--- src/rtl/serial_adder.sv ---
// -----------------------------------------------------------------------------
// serial_adder
//
// Bit-serial WIDTH-bit adder. One full-adder cell and a carry flip-flop
// process the operands one bit per clock, LSB first. The operands are captured
// in parallel on an accepted start, and the parallel sum is presented with a
// one-cycle done pulse.
//
// Parameters
//   WIDTH      operand/sum width in bits (WIDTH >= 1)
//
// Ports
//   clk        clock; all state updates on the rising edge
//   reset      synchronous, active-high reset; overrides everything
//   start      request a new addition; sampled only while busy == 0
//   a, b       operands; captured on the accepting edge only
//   c_in       carry-in; captured on the accepting edge only
//   busy       high while bits are being processed (RUN state)
//   done       one-cycle pulse: sum/c_out hold a new result
//   sum        a + b + c_in mod 2^WIDTH; held until the next result
//   c_out      carry out of bit WIDTH-1; held with sum
//   state_dbg  current FSM state (IDLE=0, RUN=1, DONE=2) for observation
//
// Handshake: an addition is accepted on any rising edge where start == 1 and
// the block is in IDLE or DONE (busy == 0). A start seen while busy == 1 is
// dropped. Exactly WIDTH clocks after acceptance, done is high for one cycle
// and sum/c_out carry the result. Accepting again in the DONE cycle is legal,
// so a held start yields one result every WIDTH+1 cycles.
// -----------------------------------------------------------------------------
module serial_adder #(
    parameter int WIDTH = 8
) (
    input  logic             clk,
    input  logic             reset,
    input  logic             start,
    input  logic [WIDTH-1:0] a,
    input  logic [WIDTH-1:0] b,
    input  logic             c_in,
    output logic             busy,
    output logic             done,
    output logic [WIDTH-1:0] sum,
    output logic             c_out,
    output logic [1:0]       state_dbg
);

    localparam int CNT_W = $clog2(WIDTH) + 1;
    localparam logic [CNT_W-1:0] LAST_BIT = CNT_W'(WIDTH - 1);

    typedef enum logic [1:0] {
        IDLE = 2'd0,
        RUN  = 2'd1,
        DONE = 2'd2
    } state_t;

    state_t state_q;
    state_t state_d;

    // Datapath registers
    logic [WIDTH-1:0] op_a_q;
    logic [WIDTH-1:0] op_b_q;
    logic [WIDTH-1:0] sum_sh_q;
    logic             carry_q;
    logic [CNT_W-1:0] count_q;
    logic [WIDTH-1:0] sum_q;
    logic             c_out_q;

    // FSM strobes
    logic accept;
    logic last_bit;

    // Full-adder cell and the internal sum register after this edge's shift
    logic             fa_sum;
    logic             fa_carry;
    logic [WIDTH-1:0] sum_shift;

    // -------------------------------------------------------------------------
    // State register
    // -------------------------------------------------------------------------
    always_ff @(posedge clk) begin
        if (reset) begin
            state_q <= IDLE;
        end else begin
            state_q <= state_d;
        end
    end

    // -------------------------------------------------------------------------
    // Next-state logic
    // -------------------------------------------------------------------------
    always_comb begin
        state_d  = state_q;
        accept   = 1'b0;
        last_bit = 1'b0;
        case (state_q)
            IDLE, DONE: begin
                if (start) begin
                    state_d = RUN;
                    accept  = 1'b1;
                end else begin
                    state_d = IDLE;
                end
            end
            RUN: begin
                if (count_q == LAST_BIT) begin
                    state_d  = DONE;
                    last_bit = 1'b1;
                end
            end
            default: begin
                state_d = IDLE;
            end
        endcase
    end

    // -------------------------------------------------------------------------
    // Single full-adder cell on the current LSBs and the carry flip-flop
    // -------------------------------------------------------------------------
    always_comb begin
        fa_sum   = op_a_q[0] ^ op_b_q[0] ^ carry_q;
        fa_carry = (op_a_q[0] & op_b_q[0]) | (op_a_q[0] & carry_q) |
                   (op_b_q[0] & carry_q);
    end

    // New sum bits enter at the MSB so that after WIDTH shifts the LSB-first
    // stream lands in natural bit order. With a single bit there is nothing
    // to shift down.
    generate
        if (WIDTH == 1) begin : g_shift_w1
            assign sum_shift = fa_sum;
        end else begin : g_shift_wn
            assign sum_shift = {fa_sum, sum_sh_q[WIDTH-1:1]};
        end
    endgenerate

    // -------------------------------------------------------------------------
    // Datapath
    // -------------------------------------------------------------------------
    always_ff @(posedge clk) begin
        if (reset) begin
            op_a_q   <= '0;
            op_b_q   <= '0;
            sum_sh_q <= '0;
            carry_q  <= 1'b0;
            count_q  <= '0;
            sum_q    <= '0;
            c_out_q  <= 1'b0;
        end else if (accept) begin
            op_a_q  <= a;
            op_b_q  <= b;
            carry_q <= c_in;
            count_q <= '0;
        end else if (state_q == RUN) begin
            op_a_q   <= op_a_q >> 1;
            op_b_q   <= op_b_q >> 1;
            sum_sh_q <= sum_shift;
            carry_q  <= fa_carry;
            count_q  <= count_q + CNT_W'(1);
            // The visible result changes only on the final bit, so sum/c_out
            // never show a partially shifted value.
            if (last_bit) begin
                sum_q   <= sum_shift;
                c_out_q <= fa_carry;
            end
        end
    end

    // -------------------------------------------------------------------------
    // Outputs: all decoded straight from registers
    // -------------------------------------------------------------------------
    assign busy      = (state_q == RUN);
    assign done      = (state_q == DONE);
    assign sum       = sum_q;
    assign c_out     = c_out_q;
    assign state_dbg = state_q;

endmodule

--- config.mk ---
export PLATFORM = asap7
export DESIGN_NAME = serial_adder
export DESIGN_NICKNAME = d
export VERILOG_FILES = /design/src/rtl/serial_adder.sv
export SDC_FILE = /design/constraint.sdc
export NUM_CORES = 1
export LEC_CHECK = 0
export BUFFER_PORTS_ARGS = -buffer_cell BUFx2_ASAP7_75t_R
export CAP_MARGIN = 20
export CORE_MARGIN = 2
export CORE_UTILIZATION = 51
export CORNER = WC
export DETAILED_ROUTE_END_ITERATION = 8
export PLACE_DENSITY = 0.74
export SLEW_MARGIN = 20
export SYNTH_ARGS = -nofsm -noshare
export SYNTH_HDL_FRONTEND = slang
export SYNTH_SLANG_ARGS = --single-unit
--- constraint.sdc ---
# times in ps, capacitances in fF
create_clock -name clk -period 740 [get_ports clk]
set_input_delay 111 -clock clk [delete_from_list [all_inputs] [get_ports clk]]
set_output_delay 111 -clock clk [all_outputs]
set_load 1 [all_outputs]
==> reports/qor.yml, run 1 <==
placement:
  hpwl_um: 355
  gp_congestion: 0.540
  dp_slack_ps: 264
  port_buffers: 32
  place_area_um2: 29.4
logic_synthesis:
  synthArstFlopShare: 0
  synthFlopType: "DFFHQNx1"
  synth.area.top_cells: "DFFHQNx1, AOI211x1, AOI221x1"
  synth.distinct_cells: 23
  yosysMostFrequentCell: "DFFHQNx1"
  yosys_warnings: 1
  synth_cells: 203
  synth.cells.most_frequent: "DFFHQNx1, INVx1, BUFx2, AND3x1, AO32x1"
  netlist.top_cell.by_area: "DFFHQNx1"
  ys_seq_elements: 39
  syn_area_um2: 27.4
  yosysSeqAreaShare: 0.416
  syn_avg_cell_area_um2: 0.135
  synth_top_area_frac: 0.416
  syn-num-nets: 224
detailed_routing:
  wl_m2_um: 212
  drt-total-wl_um: 504
  vias: 1839
  antenna_left: 0
  viasPerCell: 6.74
  drt_iter0_markers: 79
  drc: 0
  wl_m3_um: 228
  wl_m4_um: 36
  drt_pass1_iterations: 3
  routedWlPerCell_um: 1.85
clock_tree:
  htree_levels: 2
  cts_tree: "built"
  cts_made_buffers: 5
  clkLatencyLatePin_ps: 80
  postCtsSetupBuffers: 0
  clock-sinks: 39
  cts_resized: 0
  hold_buffers: 0
  cts.clk_slew.worst_paths_ps: 55
  cts_root_buf: "BUFx2"
  clockBufferDepth: 2
sta:
  tightest_slew_ps: 214
  slew_headroom: 0.332
  worst_slack_ps: 170
  worst_hold_slack_ps: 80.7
  min_period_over_period: 0.771
  period_minus_slack_ps: 570
  hold_violations: 0
  setup_viol: 0
  grt_setup_unrepaired: "no"
  timing.fmax_ghz: 1.75
  maxSlewViolCount: 0
  skew_ps: 9.04
  fin_tns_setup_ps: 0
global_route:
  grt_max_degree: 24
  grt_pass1_wl_um: 820
  grt_pass1_vias: 1693
  grt_overflow: 0
  grt_usage: 0.0498
critical_path:
  slowest_delay_ps: 153
  cp.arrival_ps: 459
  crit_slowest_cell: "DFFHQNx1"
  path_buf_inv: 2
  crit_type: "flop to output port"
  cp-start-kind: "flop"
  ff2ff_path_depth: 3
  critPathRequiredTime_ps: 629
  cp_top_family: "buffers and inverters"
  r2r_setup_slack_ps: 262
  crit_chain: "INVx1, AND2x2, BUFx2"
  r2r-start: "state_dbg[1]"
  timing.rr.end: "sum[4]"
  crit_fanout: 20
  critPathCaptureType: "output port"
floorplan:
  num_rows: 26
  core_area_um2: 50.8
  dieArea_um2: 128
  start_util: 0.538
  die_h_um: 11.3
  num_io_pins: 33
  die_width_um: 11.3
pwr:
  p_leak_nw: 326
  clkPwrFrac: 0.240
  sequentialPowerShare: 0.584
  swShare: 0.269
  combPwrFrac: 0.176
  pwr_density_cell_mw_per_mm2: 3110
  intPower_uw: 67.6
  vdd_drop_max_mv: 0.672
  p_sw_uw: 25.0
finish:
  design_area_um2: 29.9
  final_nets: 242
  drive_above_1_share: 0.308
  syn_to_final_growth_pct: 9.44
  num_antenna_cells: 0
  utilization: 0.589
min_path:
  hold_path_class: "input port to flop"
  holdPathStages: 3
  holdPathEnd: "op_a_q[5]"
  hold_start: "a[5]"
flow_run:
  max_cap_viol_count: 0
status:
  outcome: "complete, no violations"
[per-stage QoR]
| step | std cells | power (mW) |
|---|---|---|
| final | 273 | 0.0930 |
| after global routing | 273 | 0.0962 |
| after CTS | 273 | 0.0933 |
| after detailed placement | 266 | 0.0727 |
| after global placement | 266 | 0.0726 |
| after floorplan | 203 | 0.0711 |
[kinds of logic (layout without fill, tap and decap cells)]
family                   after synthesis  after routing  share of synthesized area
adder cells (fa/ha/maj)                1              1                    0.00746
flip-flops                            39             39                      0.416
buffers and inverters                 59             77                      0.129
AND/OR/NAND/NOR                       45             45                      0.147
AO/OA/AOI/OAI                         59             59                      0.301
[power by group through the flow]
stage / clock network [mW] / logic [mW] / registers [mW]
floorplan: 0 / 0.0148 / 0.0563
global placement: 0 / 0.0162 / 0.0564
detailed placement: 0 / 0.0163 / 0.0564
CTS: 0.0227 / 0.0164 / 0.0543
global route: 0.0246 / 0.0172 / 0.0544
finish: 0.0223 / 0.0164 / 0.0543
[worst max-delay path by stage]
stage	start	to	slack, ps	cells past startpoint
6_report	state_dbg[1]	done	170	3
3_3_place_gp	reset	op_a_q[5]	269	4
2_1_floorplan	state_dbg[0]	op_a_q[1]	415	5
4_1_cts	state_dbg[1]	done	169	3
3_5_place_dp	reset	op_a_q[5]	264	4
5_1_grt	state_dbg[1]	done	147	3
[layout make-up]
cell class	instances	area (um^2)
clock buffers	6	0.437
clock inverters	1	0.0729
fillers	273	20.9
inverters	35	1.53
multi-input cells	105	12.5
flip-flops and latches	39	11.4
well taps	52	1.52
repair buffers	35	2.55
[worst reg2reg max path, stage by stage, from the launching register on]
cell	delay, ps
DFFHQNx1	153
INVx1	128
OR4x1	133
AOI221x1	38
[placed cells by master (no fill, tap or decap)]
cell type   n
AND2x2     11
AND3x1     15
AO21x1      9
AO31x2      2
AO32x1     15
AO33x2      1
AOI211x1   11
AOI221x1    9
BUFx2      41
DFFHQNx1   39
FAx1        1
INVx1      35
INVx3       1
NAND2x1     1
NAND2x2     1
NOR2x1      4
OA211x2     5
OA21x2      6
OAI21x1     1
OR3x1      11
OR4x1       2
[state kept, by name, indices dropped and copies added (netlist names)]
name       count
op_a_q         8
op_b_q         8
sum            8
sum_sh_q       7
count_q        4
state_dbg      2
c_out          1
carry_q        1
[per-layer routing]
metal,global-route usage,vias up,share of wire
M1,-,740,-
M2,0.112,994,0.42
M3,0.0900,79,0.45
M4,0.0214,26,0.071
M5,0.0210,0,0.054
M6,0,0,0
M7,0,-,0
No activity file was read; power rests on OpenSTA's default activity.
==> inputs of run 2 (changes only) <==
--- a/config.mk
+++ b/config.mk
@@ -5,13 +5,14 @@
 export SDC_FILE = /design/constraint.sdc
 export NUM_CORES = 1
 export LEC_CHECK = 0
+export ABC_AREA = 1
 export BUFFER_PORTS_ARGS = -buffer_cell BUFx2_ASAP7_75t_R
 export CAP_MARGIN = 20
 export CORE_MARGIN = 2
 export CORE_UTILIZATION = 51
 export CORNER = WC
 export DETAILED_ROUTE_END_ITERATION = 8
-export PLACE_DENSITY = 0.74
+export PLACE_DENSITY = 0.77
 export SLEW_MARGIN = 20
 export SYNTH_ARGS = -nofsm -noshare
 export SYNTH_HDL_FRONTEND = slang
==> constraint.sdc (replaced) <==
# times in ps, capacitances in fF
create_clock -name clk -period 480 [get_ports clk]
set_input_delay 72 -clock clk [delete_from_list [all_inputs] [get_ports clk]]
set_output_delay 72 -clock clk [all_outputs]
set_load 1 [all_outputs]
==> run 2 against run 1 <==
Net effect:
- total power increased by 78%
- global-route usage is 0.67 points lower
- cell count increased by 12%
- via count is 2.1% lower
- worst setup slack worse by 150 ps
- synthesized area increased by 7.2%
- largest cell class unchanged
- largest power group unchanged
==> reports/qor.yml, run 2 <==
critical_path:
  crit_fanout: 23  # +15%
  critPathRequiredTime_ps: 408  # -221 ps
  cp-start-kind: "flop"
  cp.arrival_ps: 385  # -75 ps
  critPathCaptureType: "output port"
  crit_type: "flop to output port"
floorplan:
  die_width_um: 11.6  # +2.3%
  start_util: 0.536  # -0.00263
  die_h_um: 11.6  # +2.3%
  dieArea_um2: 134  # +4.6%
  core_area_um2: 54.7  # +7.7%
  num_rows: 27  # +3.8%
  num_io_pins: 33  # unchanged
finish:
  num_antenna_cells: 0  # unchanged
  mostFrequentLayoutCell: "BUFx2"
  drive_above_1_share: 0.295  # -0.0129
  final_nets: 271  # +12%
  final_cells: 305  # +12%
  final_cell_mix: "BUFx2, DFFHQNx1, INVx1"
  utilization: 0.604  # +0.0145
  syn_to_final_growth_pct: 12.7
clock_tree:
  cts_made_buffers: 5  # unchanged
  clockBufferDepth: 2  # unchanged
  htree_levels: 2  # unchanged
  cts_tree: "built"
  clkLatencyLatePin_ps: 79  # about the same
  clock-sinks: 39  # unchanged
  cts_root_buf: "BUFx2"
  hold_buffers: 0  # unchanged
  cts.clk_slew.worst_paths_ps: 55  # about the same
logic_synthesis:
  synth-simple-area-share: 0.217  # +0.0697
  synth_comb_area_leader: "compound AO/OA/AOI/OAI gates"
  yosysSeqAreaShare: 0.388  # -0.0279
  synth.area.top_cells: "DFFHQNx1, AOI21x1, OAI21x1"
  synthArstFlopShare: 0  # unchanged
  yosys_warnings: 1  # unchanged
  syn-num-nets: 242  # +8.0%
  synth.cells.most_frequent: "DFFHQNx1, INVx1, AOI21x1, NAND2x1, OAI21x1"
  synth-xor-area-share: 0  # unchanged
  synth.distinct_cells: 24  # +4.3%
  synth_compound_area_frac: 0.281  # -0.0192
  synthFlopType: "DFFHQNx1"
  syn_avg_cell_area_um2: 0.133  # -1.5%
  syn_area_um2: 29.3  # +7.2%
  synth_top_area_frac: 0.388  # -0.0279
  netlist.top_cell.by_area: "DFFHQNx1"
  ys_seq_elements: 39  # unchanged
  synth_fa_ha_area_frac: 0.00696  # -0.000501
  synth_cells: 221  # +8.9%
  yosysMostFrequentCell: "DFFHQNx1"
sta:
  min_period_over_period: 0.952
  fin_tns_setup_ps: 0  # unchanged
  period_minus_slack_ps: 457
  hold_violations: 0  # unchanged
  skew_ps: 7.32  # -1.72 ps
  tightest_slew_ps: 223  # +9.14 ps
  slew_headroom: 0.304  # -0.0286
  grt_setup_unrepaired: "no"
  timing.fmax_ghz: 2.19
  worst_slack_ps: 23.1  # -146 ps
  maxSlewViolCount: 0  # unchanged
  setup_viol: 0  # unchanged
pwr:
  pwr_density_cell_mw_per_mm2: 5000  # +61%
  sequentialPowerShare: 0.502  # -0.082
  clkPwrFrac: 0.324  # +0.084
  combPwrFrac: 0.174  # -0.002
  swShare: 0.267  # -0.00243
  p_sw_uw: 44.1  # +76%
  power_uw: 165  # +78%
  vdd_drop_max_mv: 1.28  # +90%
  intPower_uw: 121  # +79%
  p_leak_nw: 366  # +12%
status:
  outcome: "complete, no violations"
global_route:
  grt_max_degree: 25  # +4.2%
  use_m3: 0.0759  # -0.0140
  grt_usage: 0.0430  # -0.00674
  use_m2: 0.0970  # -0.0145
  grt_pass1_vias: 1634  # -3.5%
  grt_overflow: 0  # unchanged
  grt_util_m4: 0.0245  # +0.00313
  grt_pass1_wl_um: 764  # -6.8%
  grt_busiest_layer: "M2"
detailed_routing:
  drt_iter0_markers: 32  # -59%
  drt_pass1_iterations: 2  # -1
  vias: 1800  # -2.1%
  viasPerCell: 5.90  # -12%
  routedWlPerCell_um: 1.52  # -18%
  drt-total-wl_um: 464  # -7.9%
  antenna_left: 0  # unchanged
  drc: 0  # unchanged
placement:
  port_buffers: 32  # unchanged
  gp_congestion: 0.514  # -4.7%
  dp_slack_ps: 92.3  # -172 ps
  dp.cells: 297  # +12%
  hpwl_um: 351  # -1.3%
min_path:
  hold_path_class: "input port to flop"
flow_run:
  max_cap_viol_count: 0  # unchanged
run 2: changes by cell type after synthesis, sizes merged, moves of 6 or more:
| cell | delta |
|---|---|
| AOI21 | +22 |
| NOR2 | +10 |
| BUF | -10 |
| OAI21 | +20 |
| AOI211 | -10 |
| AND3 | -6 |
| NAND3 | +8 |
| OR3 | -11 |
| AO21 | -7 |
| OA21 | +10 |
| AO32 | -15 |
| NAND2 | +22 |
run 2: area by class of cell:
cell class	count	area (um^2)
Fill cell	304	21.7
Clock buffer	8	0.977
Inverter	36	1.63
Tap cell	54	1.57
Timing Repair Buffer	36	2.67
Sequential cell	39	11.4
Multi-Input combinational cell	132	14.8
run 2: path summary, 6_finish.rpt:
check,start,endpoint,slack (ps),cells past startpoint
worst min register to register,op_b_q[5],op_b_q[4],82,1
worst max-delay path,state_dbg[1],busy,23,4
worst max register to register,state_dbg[0],op_b_q[5],83,5
worst min-delay path,a[7],op_a_q[7],15,3
run 2: power by group through the flow:
stage                     sequential (mW)  combinational [mW]  clock (mW)
after floorplan                    0.0859              0.0266           0
after global placement             0.0862              0.0287           0
after detailed placement           0.0862              0.0289           0
after CTS                          0.0830              0.0290      0.0544
after global routing               0.0833              0.0303      0.0567
final                              0.0830              0.0288      0.0535
run 2: timing repair:
action | in CTS | in global routing
setup buffers | 0 | 0
setup endpoints to repair | 0 | 1
gates resized for setup | 0 | 2
run 2: metal layers:
layer	wire (um)	vias to the layer above	share of wire
M1	-	766	-
M2	206	944	0.44
M3	199	73	0.43
M4	42	17	0.091
M5	16	0	0.034
M6	0	0	0
M7	0	-	0
run 2: logic make-up after synthesis:
kind of cell | count (synthesis)
AOI/OAI and AO/OA | 69
adders and majority gates | 1
buffers and inverters | 50
DFF | 39
and+or+nand+nor | 62
run 2: metrics by stage:
stage | hold slack (ps) | area [um^2]
after floorplan | 80.0 | 29.3
after global placement | 87.6 | 32.0
after detailed placement | 89.2 | 32.0
after CTS | 12.5 | 33.0
after global routing | 9.78 | 33.0
final | 15.0 | 33.0
run 2: critical path: stages (launching register included):
cell      delay, ps
DFFHQNx1        113
INVx2            31
NOR2x2           38
BUFx4f           72
BUFx2            48
